$ cat config.mk
export PLATFORM = asap7
export DESIGN_NAME = encrypt_stream_flat
export DESIGN_NICKNAME = d
export VERILOG_FILES = /design/src/rtl/encrypt_stream_if.sv /design/src/rtl/encrypt_stream.sv /design/src/flat_wrapper.sv
export SDC_FILE = /design/constraint.sdc
export NUM_CORES = 1
export LEC_CHECK = 0
export BUFFER_PORTS_ARGS = -buffer_cell BUFx2_ASAP7_75t_R
export CORE_MARGIN = 0.75
export CORE_UTILIZATION = 28
export CORNER = TC
export CTS_CLUSTER_SIZE = 12
export DETAILED_ROUTE_END_ITERATION = 6
export PLACE_DENSITY = 0.45
export SYNTH_ARGS = -nofsm -noshare
export SYNTH_HDL_FRONTEND = slang
export SYNTH_SLANG_ARGS = --single-unit
$ cat constraint.sdc
# times in ps, capacitances in fF
create_clock -name clk -period 4810 [get_ports clk]
set_clock_uncertainty 15 [all_clocks]
set_input_delay 481 -clock clk [delete_from_list [all_inputs] [get_ports clk]]
set_output_delay 481 -clock clk [all_outputs]
set_load 10 [all_outputs]
$ cat src/rtl/encrypt_stream_if.sv
// Handshake bundle for encrypt_stream: message control, operand beat channel and row-result channel.
// master drives stimulus and consumes results; slave is the accumulator side.
interface encrypt_stream_if #(
   parameter int PLAINTEXT_WIDTH  = 6,
   parameter int CIPHERTEXT_WIDTH = 32,
   parameter int DIM_WIDTH        = 7,
   parameter int LANES            = 4
);
   logic                              start;
   logic [PLAINTEXT_WIDTH-1:0]        plaintext;
   logic                              in_valid;
   logic                              in_ready;
   logic [DIM_WIDTH:0]                in_row;
   logic                              in_last;
   logic [LANES-1:0]                  lane_mask;
   logic [LANES*CIPHERTEXT_WIDTH-1:0] op1;
   logic [LANES*CIPHERTEXT_WIDTH-1:0] op2;
   logic                              out_valid;
   logic                              out_ready;
   logic [CIPHERTEXT_WIDTH-1:0]       out_data;
   logic [DIM_WIDTH:0]                out_row;
   logic                              out_last;
   logic                              busy;
   logic                              err;

   modport master (
      output start, plaintext, in_valid, in_row, in_last, lane_mask, op1, op2, out_ready,
      input  in_ready, out_valid, out_data, out_row, out_last, busy, err
   );

   modport slave (
      input  start, plaintext, in_valid, in_row, in_last, lane_mask, op1, op2, out_ready,
      output in_ready, out_valid, out_data, out_row, out_last, busy, err
   );
endinterface

$ cat src/rtl/encrypt_stream.sv
// Streaming multi-lane LWE row accumulator: reduces lane beats mod q per row, adds delta*m into the b-row.
// Optional protocol/operand checking is enabled by defining ENCRYPT_STREAM_CHECK_EN.
module encrypt_stream #(
   parameter int PLAINTEXT_WIDTH    = 6,
   parameter int CIPHERTEXT_MODULUS = 1024,
   parameter int CIPHERTEXT_WIDTH   = 32,
   parameter int DIMENSION          = 128,
   parameter int DIM_WIDTH          = 7,
   parameter int LANES              = 4
) (
   input logic             clk,
   input logic             rst_n,
   encrypt_stream_if.slave bus
);
   localparam int CW = CIPHERTEXT_WIDTH;
   localparam int RW = DIM_WIDTH + 1;
   localparam logic [CW:0]   Q_EXT = (CW+1)'(CIPHERTEXT_MODULUS);
   localparam logic [CW-1:0] DELTA = CW'(CIPHERTEXT_MODULUS >> PLAINTEXT_WIDTH);
   localparam logic [RW-1:0] B_ROW = RW'(DIMENSION);

   typedef enum logic [1:0] {
      ST_IDLE  = 2'd0,
      ST_ACCUM = 2'd1,
      ST_FLUSH = 2'd2
   } state_t;

   state_t        state_r;
   logic [CW-1:0] acc_r;
   logic [CW-1:0] delta_m_r;
   logic [RW-1:0] cur_row_r;
   logic          first_r;
   logic          out_valid_r;
   logic [CW-1:0] out_data_r;
   logic [RW-1:0] out_row_r;
   logic          out_last_r;
   logic          err_r;

   logic          in_ready_s;
   logic          accept_s;
   logic          same_row_s;
   logic          drop_s;
   logic [CW-1:0] beat_sum_s;
   logic [CW-1:0] merged_s;
   logic [CW-1:0] close_val_s;
   logic [CW-1:0] last_val_s;

   // Both inputs are below q, so one conditional subtract keeps the result below q.
   function automatic logic [CW-1:0] madd(input logic [CW-1:0] a, input logic [CW-1:0] b);
      logic [CW:0] sum;
      sum = {1'b0, a} + {1'b0, b};
      return (sum >= Q_EXT) ? CW'(sum - Q_EXT) : sum[CW-1:0];
   endfunction

   function automatic logic [CW-1:0] lane_sum(input logic [LANES-1:0]    mask,
                                              input logic [LANES*CW-1:0] a,
                                              input logic [LANES*CW-1:0] b);
      logic [CW-1:0] s;
      s = '0;
      for (int i = 0; i < LANES; i++) begin
         s = mask[i] ? madd(madd(s, a[i*CW +: CW]), b[i*CW +: CW]) : s;
      end
      return s;
   endfunction

   function automatic logic [CW-1:0] row_bias(input logic [RW-1:0] row, input logic [CW-1:0] dm);
      return (row == B_ROW) ? dm : '0;
   endfunction

`ifdef ENCRYPT_STREAM_CHECK_EN
   function automatic logic operand_bad(input logic [LANES-1:0]    mask,
                                        input logic [LANES*CW-1:0] a,
                                        input logic [LANES*CW-1:0] b);
      logic bad;
      bad = 1'b0;
      for (int i = 0; i < LANES; i++) begin
         bad = bad | (mask[i] & (({1'b0, a[i*CW +: CW]} >= Q_EXT) |
                                 ({1'b0, b[i*CW +: CW]} >= Q_EXT)));
      end
      return bad;
   endfunction

   // The first beat of a message may open on any legal row; ordering is enforced afterwards.
   function automatic logic row_bad(input logic [RW-1:0] row, input logic [RW-1:0] cur, input logic first);
      logic order_bad;
      order_bad = (row < cur) || ({1'b0, row} > ({1'b0, cur} + (RW+1)'(1)));
      return (row > B_ROW) || (!first && order_bad);
   endfunction
`endif

   // Beat reduction, handshake qualification and the candidate value for each way a row closes
   always_comb begin
      beat_sum_s  = lane_sum(bus.lane_mask, bus.op1, bus.op2);
      merged_s    = madd(acc_r, beat_sum_s);
      close_val_s = madd(acc_r, row_bias(cur_row_r, delta_m_r));
      last_val_s  = madd(merged_s, row_bias(bus.in_row, delta_m_r));
      in_ready_s  = (state_r == ST_ACCUM) && (!out_valid_r || bus.out_ready);
      accept_s    = bus.in_valid && in_ready_s;
      same_row_s  = first_r || (bus.in_row == cur_row_r);
`ifdef ENCRYPT_STREAM_CHECK_EN
      drop_s      = operand_bad(bus.lane_mask, bus.op1, bus.op2) ||
                    row_bad(bus.in_row, cur_row_r, first_r);
`else
      drop_s      = 1'b0;
`endif
   end

   // Message sequencing, row accumulation and the single-entry result register
   always_ff @(posedge clk) begin
      if (!rst_n) begin
         state_r     <= ST_IDLE;
         acc_r       <= '0;
         delta_m_r   <= '0;
         cur_row_r   <= '0;
         first_r     <= 1'b0;
         out_valid_r <= 1'b0;
         out_data_r  <= '0;
         out_row_r   <= '0;
         out_last_r  <= 1'b0;
         err_r       <= 1'b0;
      end else begin
         if (out_valid_r && bus.out_ready) begin
            out_valid_r <= 1'b0;
         end
         case (state_r)
            ST_IDLE: begin
               if (bus.start) begin
                  state_r   <= ST_ACCUM;
                  delta_m_r <= DELTA * CW'(bus.plaintext);
                  acc_r     <= '0;
                  cur_row_r <= '0;
                  first_r   <= 1'b1;
                  err_r     <= 1'b0;
               end
            end
            ST_ACCUM: begin
               if (accept_s) begin
                  if (drop_s) begin
                     err_r <= 1'b1;
                     if (bus.in_last) begin
                        out_valid_r <= 1'b1;
                        out_data_r  <= close_val_s;
                        out_row_r   <= cur_row_r;
                        out_last_r  <= 1'b1;
                        state_r     <= ST_IDLE;
                     end
                  end else if (same_row_s) begin
                     acc_r     <= merged_s;
                     cur_row_r <= bus.in_row;
                     first_r   <= 1'b0;
                     if (bus.in_last) begin
                        out_valid_r <= 1'b1;
                        out_data_r  <= last_val_s;
                        out_row_r   <= bus.in_row;
                        out_last_r  <= 1'b1;
                        state_r     <= ST_IDLE;
                     end
                  end else begin
                     // Row boundary: publish the finished row, open the new one with this beat.
                     out_valid_r <= 1'b1;
                     out_data_r  <= close_val_s;
                     out_row_r   <= cur_row_r;
                     out_last_r  <= 1'b0;
                     acc_r       <= beat_sum_s;
                     cur_row_r   <= bus.in_row;
                     if (bus.in_last) begin
                        state_r <= ST_FLUSH;
                     end
                  end
               end
            end
            ST_FLUSH: begin
               if (!out_valid_r || bus.out_ready) begin
                  out_valid_r <= 1'b1;
                  out_data_r  <= close_val_s;
                  out_row_r   <= cur_row_r;
                  out_last_r  <= 1'b1;
                  state_r     <= ST_IDLE;
               end
            end
            default: begin
               state_r <= ST_IDLE;
            end
         endcase
      end
   end

   assign bus.in_ready  = in_ready_s;
   assign bus.out_valid = out_valid_r;
   assign bus.out_data  = out_data_r;
   assign bus.out_row   = out_row_r;
   assign bus.out_last  = out_last_r;
   assign bus.busy      = (state_r != ST_IDLE);
   assign bus.err       = err_r;
endmodule
$ cat src/flat_wrapper.sv
// flat-port wrapper written by rule: the top's interface ports become plain ports
module encrypt_stream_flat 
#(
   parameter int PLAINTEXT_WIDTH    = 6,
   parameter int CIPHERTEXT_MODULUS = 1024,
   parameter int CIPHERTEXT_WIDTH   = 32,
   parameter int DIMENSION          = 128,
   parameter int DIM_WIDTH          = 7,
   parameter int LANES              = 4
)
  (clk, rst_n, bus_start, bus_plaintext, bus_in_valid, bus_in_row, bus_in_last, bus_lane_mask, bus_op1, bus_op2, bus_out_ready, bus_in_ready, bus_out_valid, bus_out_data, bus_out_row, bus_out_last, bus_busy, bus_err);
  encrypt_stream_if #(.PLAINTEXT_WIDTH(PLAINTEXT_WIDTH), .CIPHERTEXT_WIDTH(CIPHERTEXT_WIDTH), .DIM_WIDTH(DIM_WIDTH), .LANES(LANES)) bus_i ();
  input logic clk;
  input logic rst_n;
  input wire logic [$bits(bus_i.start)-1:0] bus_start;
  input wire logic [$bits(bus_i.plaintext)-1:0] bus_plaintext;
  input wire logic [$bits(bus_i.in_valid)-1:0] bus_in_valid;
  input wire logic [$bits(bus_i.in_row)-1:0] bus_in_row;
  input wire logic [$bits(bus_i.in_last)-1:0] bus_in_last;
  input wire logic [$bits(bus_i.lane_mask)-1:0] bus_lane_mask;
  input wire logic [$bits(bus_i.op1)-1:0] bus_op1;
  input wire logic [$bits(bus_i.op2)-1:0] bus_op2;
  input wire logic [$bits(bus_i.out_ready)-1:0] bus_out_ready;
  output wire logic [$bits(bus_i.in_ready)-1:0] bus_in_ready;
  output wire logic [$bits(bus_i.out_valid)-1:0] bus_out_valid;
  output wire logic [$bits(bus_i.out_data)-1:0] bus_out_data;
  output wire logic [$bits(bus_i.out_row)-1:0] bus_out_row;
  output wire logic [$bits(bus_i.out_last)-1:0] bus_out_last;
  output wire logic [$bits(bus_i.busy)-1:0] bus_busy;
  output wire logic [$bits(bus_i.err)-1:0] bus_err;
  assign bus_i.start = bus_start;
  assign bus_i.plaintext = bus_plaintext;
  assign bus_i.in_valid = bus_in_valid;
  assign bus_i.in_row = bus_in_row;
  assign bus_i.in_last = bus_in_last;
  assign bus_i.lane_mask = bus_lane_mask;
  assign bus_i.op1 = bus_op1;
  assign bus_i.op2 = bus_op2;
  assign bus_i.out_ready = bus_out_ready;
  assign bus_in_ready = bus_i.in_ready;
  assign bus_out_valid = bus_i.out_valid;
  assign bus_out_data = bus_i.out_data;
  assign bus_out_row = bus_i.out_row;
  assign bus_out_last = bus_i.out_last;
  assign bus_busy = bus_i.busy;
  assign bus_err = bus_i.err;
  encrypt_stream #(.PLAINTEXT_WIDTH(PLAINTEXT_WIDTH), .CIPHERTEXT_MODULUS(CIPHERTEXT_MODULUS), .CIPHERTEXT_WIDTH(CIPHERTEXT_WIDTH), .DIMENSION(DIMENSION), .DIM_WIDTH(DIM_WIDTH), .LANES(LANES)) u_core (.clk(clk), .rst_n(rst_n), .bus(bus_i));
endmodule
==> results of run 1 <==
[critical path: cells and delay by family]
kind            cells  cell delay (ps)
compound gates     29             1220
xor+xnor           11              388
simple gates       45             2350
buf+inv             3              117
[layout make-up]
type / instances / area (um2) / area share (%)
tie: 1 / 0.04374 / 0.007727
clock buffer: 10 / 3.937 / 0.6954
tap: 406 / 11.84 / 2.091
inverter: 360 / 15.78 / 2.787
clock inverter: 6 / 0.5978 / 0.1056
sequential: 91 / 26.54 / 4.688
multi-input combinational: 4133 / 481.6 / 85.08
timing repair buffer: 347 / 25.70 / 4.541
[flip-flops by register name, summed over array words and instances, names as in the netlist]
register and flops:
u_core.bus.out_data 32, u_core.delta_m_r 6, u_core.cur_row_r 8, u_core.first_r 1, u_core.bus.out_valid 1, u_core.bus.out_last 1
u_core.state_r 2, u_core.acc_r 32, u_core.bus.out_row 8
[through the flow]
step                area [um2]  setup WS, ps  instances  util, %  hold WS (ps)
global placement         561.5         218.0       5338    29.21         37.99
CTS                      566.1         227.3       5354    29.44         37.43
floorplan                541.9         762.1       4802        -         35.47
finish                   566.1         198.7       5354    29.44         37.44
global route             566.1         76.72       5354    29.44         40.35
detailed placement       561.5         177.3       5338    29.21         37.22
[synth_stat cells, types with 4 or more instances]
library cell	number
OAI22x1_ASAP7_75t_R	13
BUFx6f_ASAP7_75t_R	6
AO32x1_ASAP7_75t_R	74
XNOR2x1_ASAP7_75t_R	4
AO22x1_ASAP7_75t_R	26
OA221x2_ASAP7_75t_R	7
OA21x2_ASAP7_75t_R	305
AO21x1_ASAP7_75t_R	360
NAND3x1_ASAP7_75t_R	35
AND3x1_ASAP7_75t_R	250
OA211x2_ASAP7_75t_R	137
AOI211x1_ASAP7_75t_R	35
AOI22x1_ASAP7_75t_R	25
OR3x1_ASAP7_75t_R	180
OA31x2_ASAP7_75t_R	47
AND5x1_ASAP7_75t_R	37
AOI21x1_ASAP7_75t_R	110
FAx1_ASAP7_75t_R	41
NAND2x1_ASAP7_75t_R	293
AO31x2_ASAP7_75t_R	41
AO33x2_ASAP7_75t_R	8
OR5x1_ASAP7_75t_R	37
AO221x1_ASAP7_75t_R	51
BUFx3_ASAP7_75t_R	55
NOR2x1_ASAP7_75t_R	167
BUFx4f_ASAP7_75t_R	19
OA22x2_ASAP7_75t_R	15
INVx1_ASAP7_75t_R	360
DFFHQNx1_ASAP7_75t_R	91
AND4x1_ASAP7_75t_R	111
AND2x2_ASAP7_75t_R	415
OR4x1_ASAP7_75t_R	82
OR2x2_ASAP7_75t_R	168
AO211x2_ASAP7_75t_R	21
NOR3x1_ASAP7_75t_R	43
BUFx2_ASAP7_75t_R	135
XOR2x2_ASAP7_75t_R	194
MAJx2_ASAP7_75t_R	197
AND5x2_ASAP7_75t_R	5
XNOR2x2_ASAP7_75t_R	467
AOI221x1_ASAP7_75t_R	12
OAI21x1_ASAP7_75t_R	100
OA222x2_ASAP7_75t_R	4
[final timing paths]
path,to,slack (ps),start
worst max-delay path,u_core.bus.out_data[25],199,bus_op1[28]
worst max register to register,u_core.bus.out_data[25],3478,u_core.acc_r[0]
worst min register to register,u_core.bus.out_data[27],37,u_core.bus.out_data[27]
worst min-delay path,u_core.bus.out_data[27],37,u_core.bus.out_data[27]
[cells by family (layout without fill, tap and decap cells)]
kind of cell | count (synthesis) | after routing | synth area share (%)
AOI/OAI and AO/OA | 1395 | 1395 | 30.95
xor gates and xnor gates | 667 | 667 | 19.76
adders and majority gates | 238 | 238 | 6.315
buffers and inverters | 577 | 723 | 6.218
other | 1 | 1 | 0.008071
DFF | 91 | 91 | 4.897
and+or+nand+nor | 1833 | 1833 | 31.86
[layer usage]
layer / GRT usage (%) / wire length [um] / vias up
M1: - / - / 17444
M2: 22.01 / 6903 / 25655
M3: 19.69 / 8280 / 2000
M4: 2.300 / 1328 / 171
M5: 1.677 / 453 / 4
M6: 0 / 0 / 2
M7: 0 / 3 / -
==> results.md, run 1 <==
* Outcome: finished clean
* Aggregate routed wire length at 16.97 mm
* Area of the die at 2070 um2
* Hold crit path type: reg2reg
* Insertion delay of the later-clocked pin in the worst-skew pair at between 50 and 60 ps
* Max stage delay cell, worst path: OR5x1_ASAP7_75t_R
* Starting density of the core at between 20% and 30%
* Cts hold-fix bufs at 0
* Router iterations before antenna repair at 4
* Area of the core at just under 2000 um2
* Least-Margin Pin Slew at approximately 270 ps
* Diode count at 0
* Setup_tns at 0 ps
* Cell area after synthesis at 541.9 um2
* Flip-flop and latch count after synthesis at between 90 and 100
* Setup repair after global routing missed its margin: false
* Layout-stage area growth over the synthesis result at 4.458%
* Type of origin of the critical path: primary input
* Global-route wire length before repair at 24.32 mm
* CP Max Fanout at 33
* Yosys Warn Count at 1
* Cts bufs inserted at 9
* Final Hold Vio Count at 0
* HPWL Detailed at 14.62 mm
* Number of cells upsized or downsized after cts at 0
* Starting DRC count in detailed routing at roughly 1000
* Filler cells at between 9000 and 10000
* CTS root buffer: BUFx16f_ASAP7_75t_R
* Setup violations, final at 0
* Slew HR at 16.54%
* Number of levels the H-tree was split into at 3
* R2R cell count at 38
* Post-Synthesis Mean Instance Area at between 0.1 and 0.15 um2
* Largest area contributor in the netlist: XNOR2x2_ASAP7_75t_R
* Die X at 45.49 um
* Detail Route Antenna Nets at 0
* Fraction of final layout cells with drive strength greater than 1 at about half
* Total number of placement rows at roughly 160
* Critical Setup Path Class: in2reg
* GRT Residual Overflow at 0
* Most common cell after layout, fill and taps aside: XNOR2x2_ASAP7_75t_R
* Synth Flop Type: DFFHQNx1_ASAP7_75t_R
* Routed vias/inst at between 8 and 9
* Clock tree from TritonCTS: built
* Syn Nets at just over 5000
* CP dominant cell by count: OR5x1_ASAP7_75t_R
* Count of input and output buffers at approximately 320
* Die extent in y at ~45 um
* Library cells used by synthesis at 55
* Share of async-settable or async-resettable flops after synthesis at 0%
* Final worst path period share at a little over nine tenths
* Proportion of netlist area held by the largest area contributor at between 10% and 20%
* Final critical delay including setup and external delays at between 4000 and 5000 ps
* Data required, critical path at between 4000 and 5000 ps
* Number of buffers between clock root and the deepest sink at 2
* Top library cells by usage in the layout, fill and taps aside: 467 x XNOR2x2_ASAP7_75t_R, 415 x AND2x2_ASAP7_75t_R, 360 x AO21x1_ASAP7_75t_R
* Final RePlAce weighted congestion at approximately 0.59
* Max Fclk at around 0.22 GHz
* Total number of vias at around 45000
* Final Max Tran Viols at 0
* I/O pins at between 300 and 400
* CP Capture Type: register
* Cell types with the largest area share after synthesis: XNOR2x2_ASAP7_75t_R 14%, AND2x2_ASAP7_75t_R 6.7%, AO21x1_ASAP7_75t_R 5.8%
* Post-synthesis instance total at between 4000 and 5000
* Maximum number of pins on one net before global-route repair at 57
* Number of clock sinks seen by CTS at a little over 90
* Number of max-cap violations at 0
* Number of global-route vias before repair at 39929
* Critical path data arrival time at between 4000 and 5000 ps
* Proportion of synthesized chip area in sequential cells at approximately 4.9%
* Routed wirelength normalized by instance count at roughly 3.2 um
* Instance count along the most critical hold path at 1
* Net total in the final layout at about 5300
* Worst stage delay on the critical path at roughly 120 ps
* All-Layer GR Usage at about a tenth
* DR DRC count at 0
* Number of buffers inserted by post-CTS setup repair at 0
* Worst-path clk slew at 13 ps
Power of run 1 is not shown: default switching activity piles up to over one toggle a cycle in this logic, so the estimate is an artifact.
==> run 2: changes to the inputs <==
==> constraint.sdc (replaced) <==
# times in ps, capacitances in fF
create_clock -name clk -period 5490 [get_ports clk]
set_clock_uncertainty 15 [all_clocks]
set_input_delay 549 -clock clk [delete_from_list [all_inputs] [get_ports clk]]
set_output_delay 549 -clock clk [all_outputs]
set_load 10 [all_outputs]
==> run 2 against run 1 <==
Effect of this change:
- via count fell by 0.96%
- routed wire length fell by 0.59%
- setup slack improved by 350 ps
- sequential cell count did not move
- count of clock-buffer cells in the layout rose by 1
- design area barely moved
- final cell count fell by 0.17%
- first-iteration DRC count fell by 4.9%
- register-to-register slack improved by 670 ps
- critical path depth did not move
- critical endpoint is now u_core.bus.out_data[13]
==> results.md, run 2 (synthesis results as in run 1) <==
* Detailed-routing wirelength on M2 at 6.788 mm (was 6.903 mm)
* Aggregate routed wire length at 16.87 mm (was 16.97 mm)
* Critical path data arrival time at 4977 ps (was 4643 ps)
* Number of clock sinks seen by CTS at 91 (unchanged)
* Total number of vias at 44840 (was 45276)
* Max Fclk at between 0.2 and 0.25 GHz
* Routed wirelength normalized by instance count at 3.156 um (was 3.169 um)
* Total number of placement rows at 162 (unchanged)
* Net total in the final layout at 5255 (was 5264)
* CP Capture Type: register (unchanged)
* Final Hold Vio Count at 0 (unchanged)
* Fraction of final layout cells with drive strength greater than 1 at 48.61% (was 48.71%)
* Global-route wire length before repair at 24.18 mm (was 24.32 mm)
* Detail Route Antenna Nets at 0 (unchanged)
* All-Layer GR Usage at 9.406% (was 9.458%)
* Starting DRC count in detailed routing at 948 (was 997)
* Router iterations before antenna repair at 4 (unchanged)
* Total length of routed M3 wires at 8.369 mm (was 8.280 mm)
* RR Endpoint: u_core.bus.out_data[13] (was u_core.bus.out_data[25])
* Die extent in y at 45.49 um (unchanged)
* Number of global-route vias before repair at 39961 (was 39929)
* Number of cells upsized or downsized after cts at 0 (unchanged)
* CP top delay family: simple AND/OR/NAND/NOR gates (unchanged)
* Final critical delay including setup and external delays at between 4000 and 5000 ps
* Setup repair after global routing missed its margin: false (unchanged)
* Critical Setup Path Class: in2reg (unchanged)
* Cts bufs inserted at 9 (unchanged)
* Top library cells by usage in the layout, fill and taps aside: 467 x XNOR2x2_ASAP7_75t_R, 415 x AND2x2_ASAP7_75t_R, 360 x AO21x1_ASAP7_75t_R (unchanged)
* Data required, critical path at 5521 ps (was 4842 ps)
* Maximum number of pins on one net before global-route repair at 57 (unchanged)
* Number of buffers between clock root and the deepest sink at 2 (unchanged)
* DR DRC count at 0 (unchanged)
* Routed vias/inst at 8.389 (was 8.456)
* I/O pins at 325 (unchanged)
* Cts hold-fix bufs at 0 (unchanged)
* GRT Residual Overflow at 0 (unchanged)
* Slew HR at 20.92% (was 16.54%)
* Layout-stage area growth over the synthesis result at 4.402% (was 4.458%)
* Area of the core at 1923 um2 (unchanged)
* Worst stage delay on the critical path at 122 ps (was 123 ps)
* Final RePlAce weighted congestion at 0.5951 (was 0.5931)
* Number of levels the H-tree was split into at 3 (unchanged)
* Final Max Tran Viols at 0 (unchanged)
* Min-Delay Startpoint: u_core.bus.out_data[27] (unchanged)
* Topmost layer with routed signal wires: M5 (was M7)
* Hold crit path type: reg2reg (unchanged)
* Final worst path period share at between 90% and 100%
* Max stage delay cell, worst path: OR5x1_ASAP7_75t_R (unchanged)
* Worst hold endpoint: u_core.bus.out_data[27] (unchanged)
* Most common cell after layout, fill and taps aside: XNOR2x2_ASAP7_75t_R (unchanged)
* CTS root buffer: BUFx16f_ASAP7_75t_R (unchanged)
* Outcome: finished clean (unchanged)
* Instance count along the most critical hold path at 1 (unchanged)
* CP Max Fanout at 40 (was 33)
* Die X at 45.49 um (unchanged)
* Area of the die at 2070 um2 (unchanged)
* Crit Reg-Reg Startpoint: u_core.acc_r[0] (unchanged)
* R2R cell count at 38 (unchanged)
* Filler cells at 9251 (was 9158)
* Count of input and output buffers at 323 (unchanged)
* Setup violations, final at 0 (unchanged)
* Setup_tns at 0 ps (unchanged)
* HPWL Detailed at 14.53 mm (was 14.62 mm)
* Clock tree from TritonCTS: built (unchanged)
* Type of origin of the critical path: primary input (unchanged)
* Number of max-cap violations at 0 (unchanged)
* Starting density of the core at 28.19% (unchanged)
* M4 wire length at 1.274 mm (was 1.328 mm)
* Diode count at 0 (unchanged)
* Worst-path clk slew at 13 ps (about the same)
* Number of buffers inserted by post-CTS setup repair at 0 (unchanged)
* CP bufs+invs at 4 (was 3)
* Internal reg-to-reg setup slack at 4149 ps (was 3478 ps)
* Insertion delay of the later-clocked pin in the worst-skew pair at 56 ps (was 57 ps)
* Least-Margin Pin Slew at 253.1 ps (was 267.1 ps)
## run 2: cell types whose count changed in the layout (fill, tap and decap cells not counted), sizes merged
cell	delta
BUF	-8
CKINVDC	+1
INV	-2
## run 2: through the flow
step / utilization [%] / hold WS (ps) / std cells / setup WS (ps) / area [um2]
3_5_place_dp: 29.16 / 37.27 / 5329 / 535.4 / 560.7
3_3_place_gp: 29.16 / 37.31 / 5329 / 586.4 / 560.7
6_report: 29.43 / 37.33 / 5345 / 544.9 / 565.8
2_1_floorplan: - / 35.47 / 4802 / 1374 / 541.9
5_1_grt: 29.43 / 39.63 / 5345 / 420.3 / 565.8
4_1_cts: 29.43 / 37.47 / 5345 / 584.0 / 565.8
## run 2: worst max path at each step
stage	from	to	slack, ps	cells past startpoint
2_1_floorplan	bus_lane_mask[0]	u_core.bus.out_data[27]	1374	104
3_3_place_gp	bus_op1[14]	u_core.bus.out_data[13]	586	88
3_5_place_dp	bus_op1[14]	u_core.bus.out_data[13]	535	88
4_1_cts	bus_op1[14]	u_core.bus.out_data[13]	584	88
5_1_grt	bus_op1[14]	u_core.bus.out_data[25]	420	88
6_report	bus_op1[14]	u_core.bus.out_data[13]	545	88
## run 2: layout make-up
class                           instances  area [um2]  share of cell area [%]
Clock inverter                          5      0.6998                  0.1237
Sequential cell                        91       26.54                   4.690
Tap cell                              406       11.84                   2.093
Tie cell                                1     0.04374                0.007731
Multi-Input combinational cell       4133       481.6                   85.13
Timing Repair Buffer                  338       24.86                   4.394
Clock buffer                           11       4.374                  0.7731
Inverter                              360       15.78                   2.788
## run 2: metal layers
metal,track usage (%),vias up
M1,-,17425
M2,21.64,25347
M3,19.89,1900
M4,2.113,168
M5,1.712,0
M6,0,0
M7,0,-
Power of run 2 is left out for the same reason.
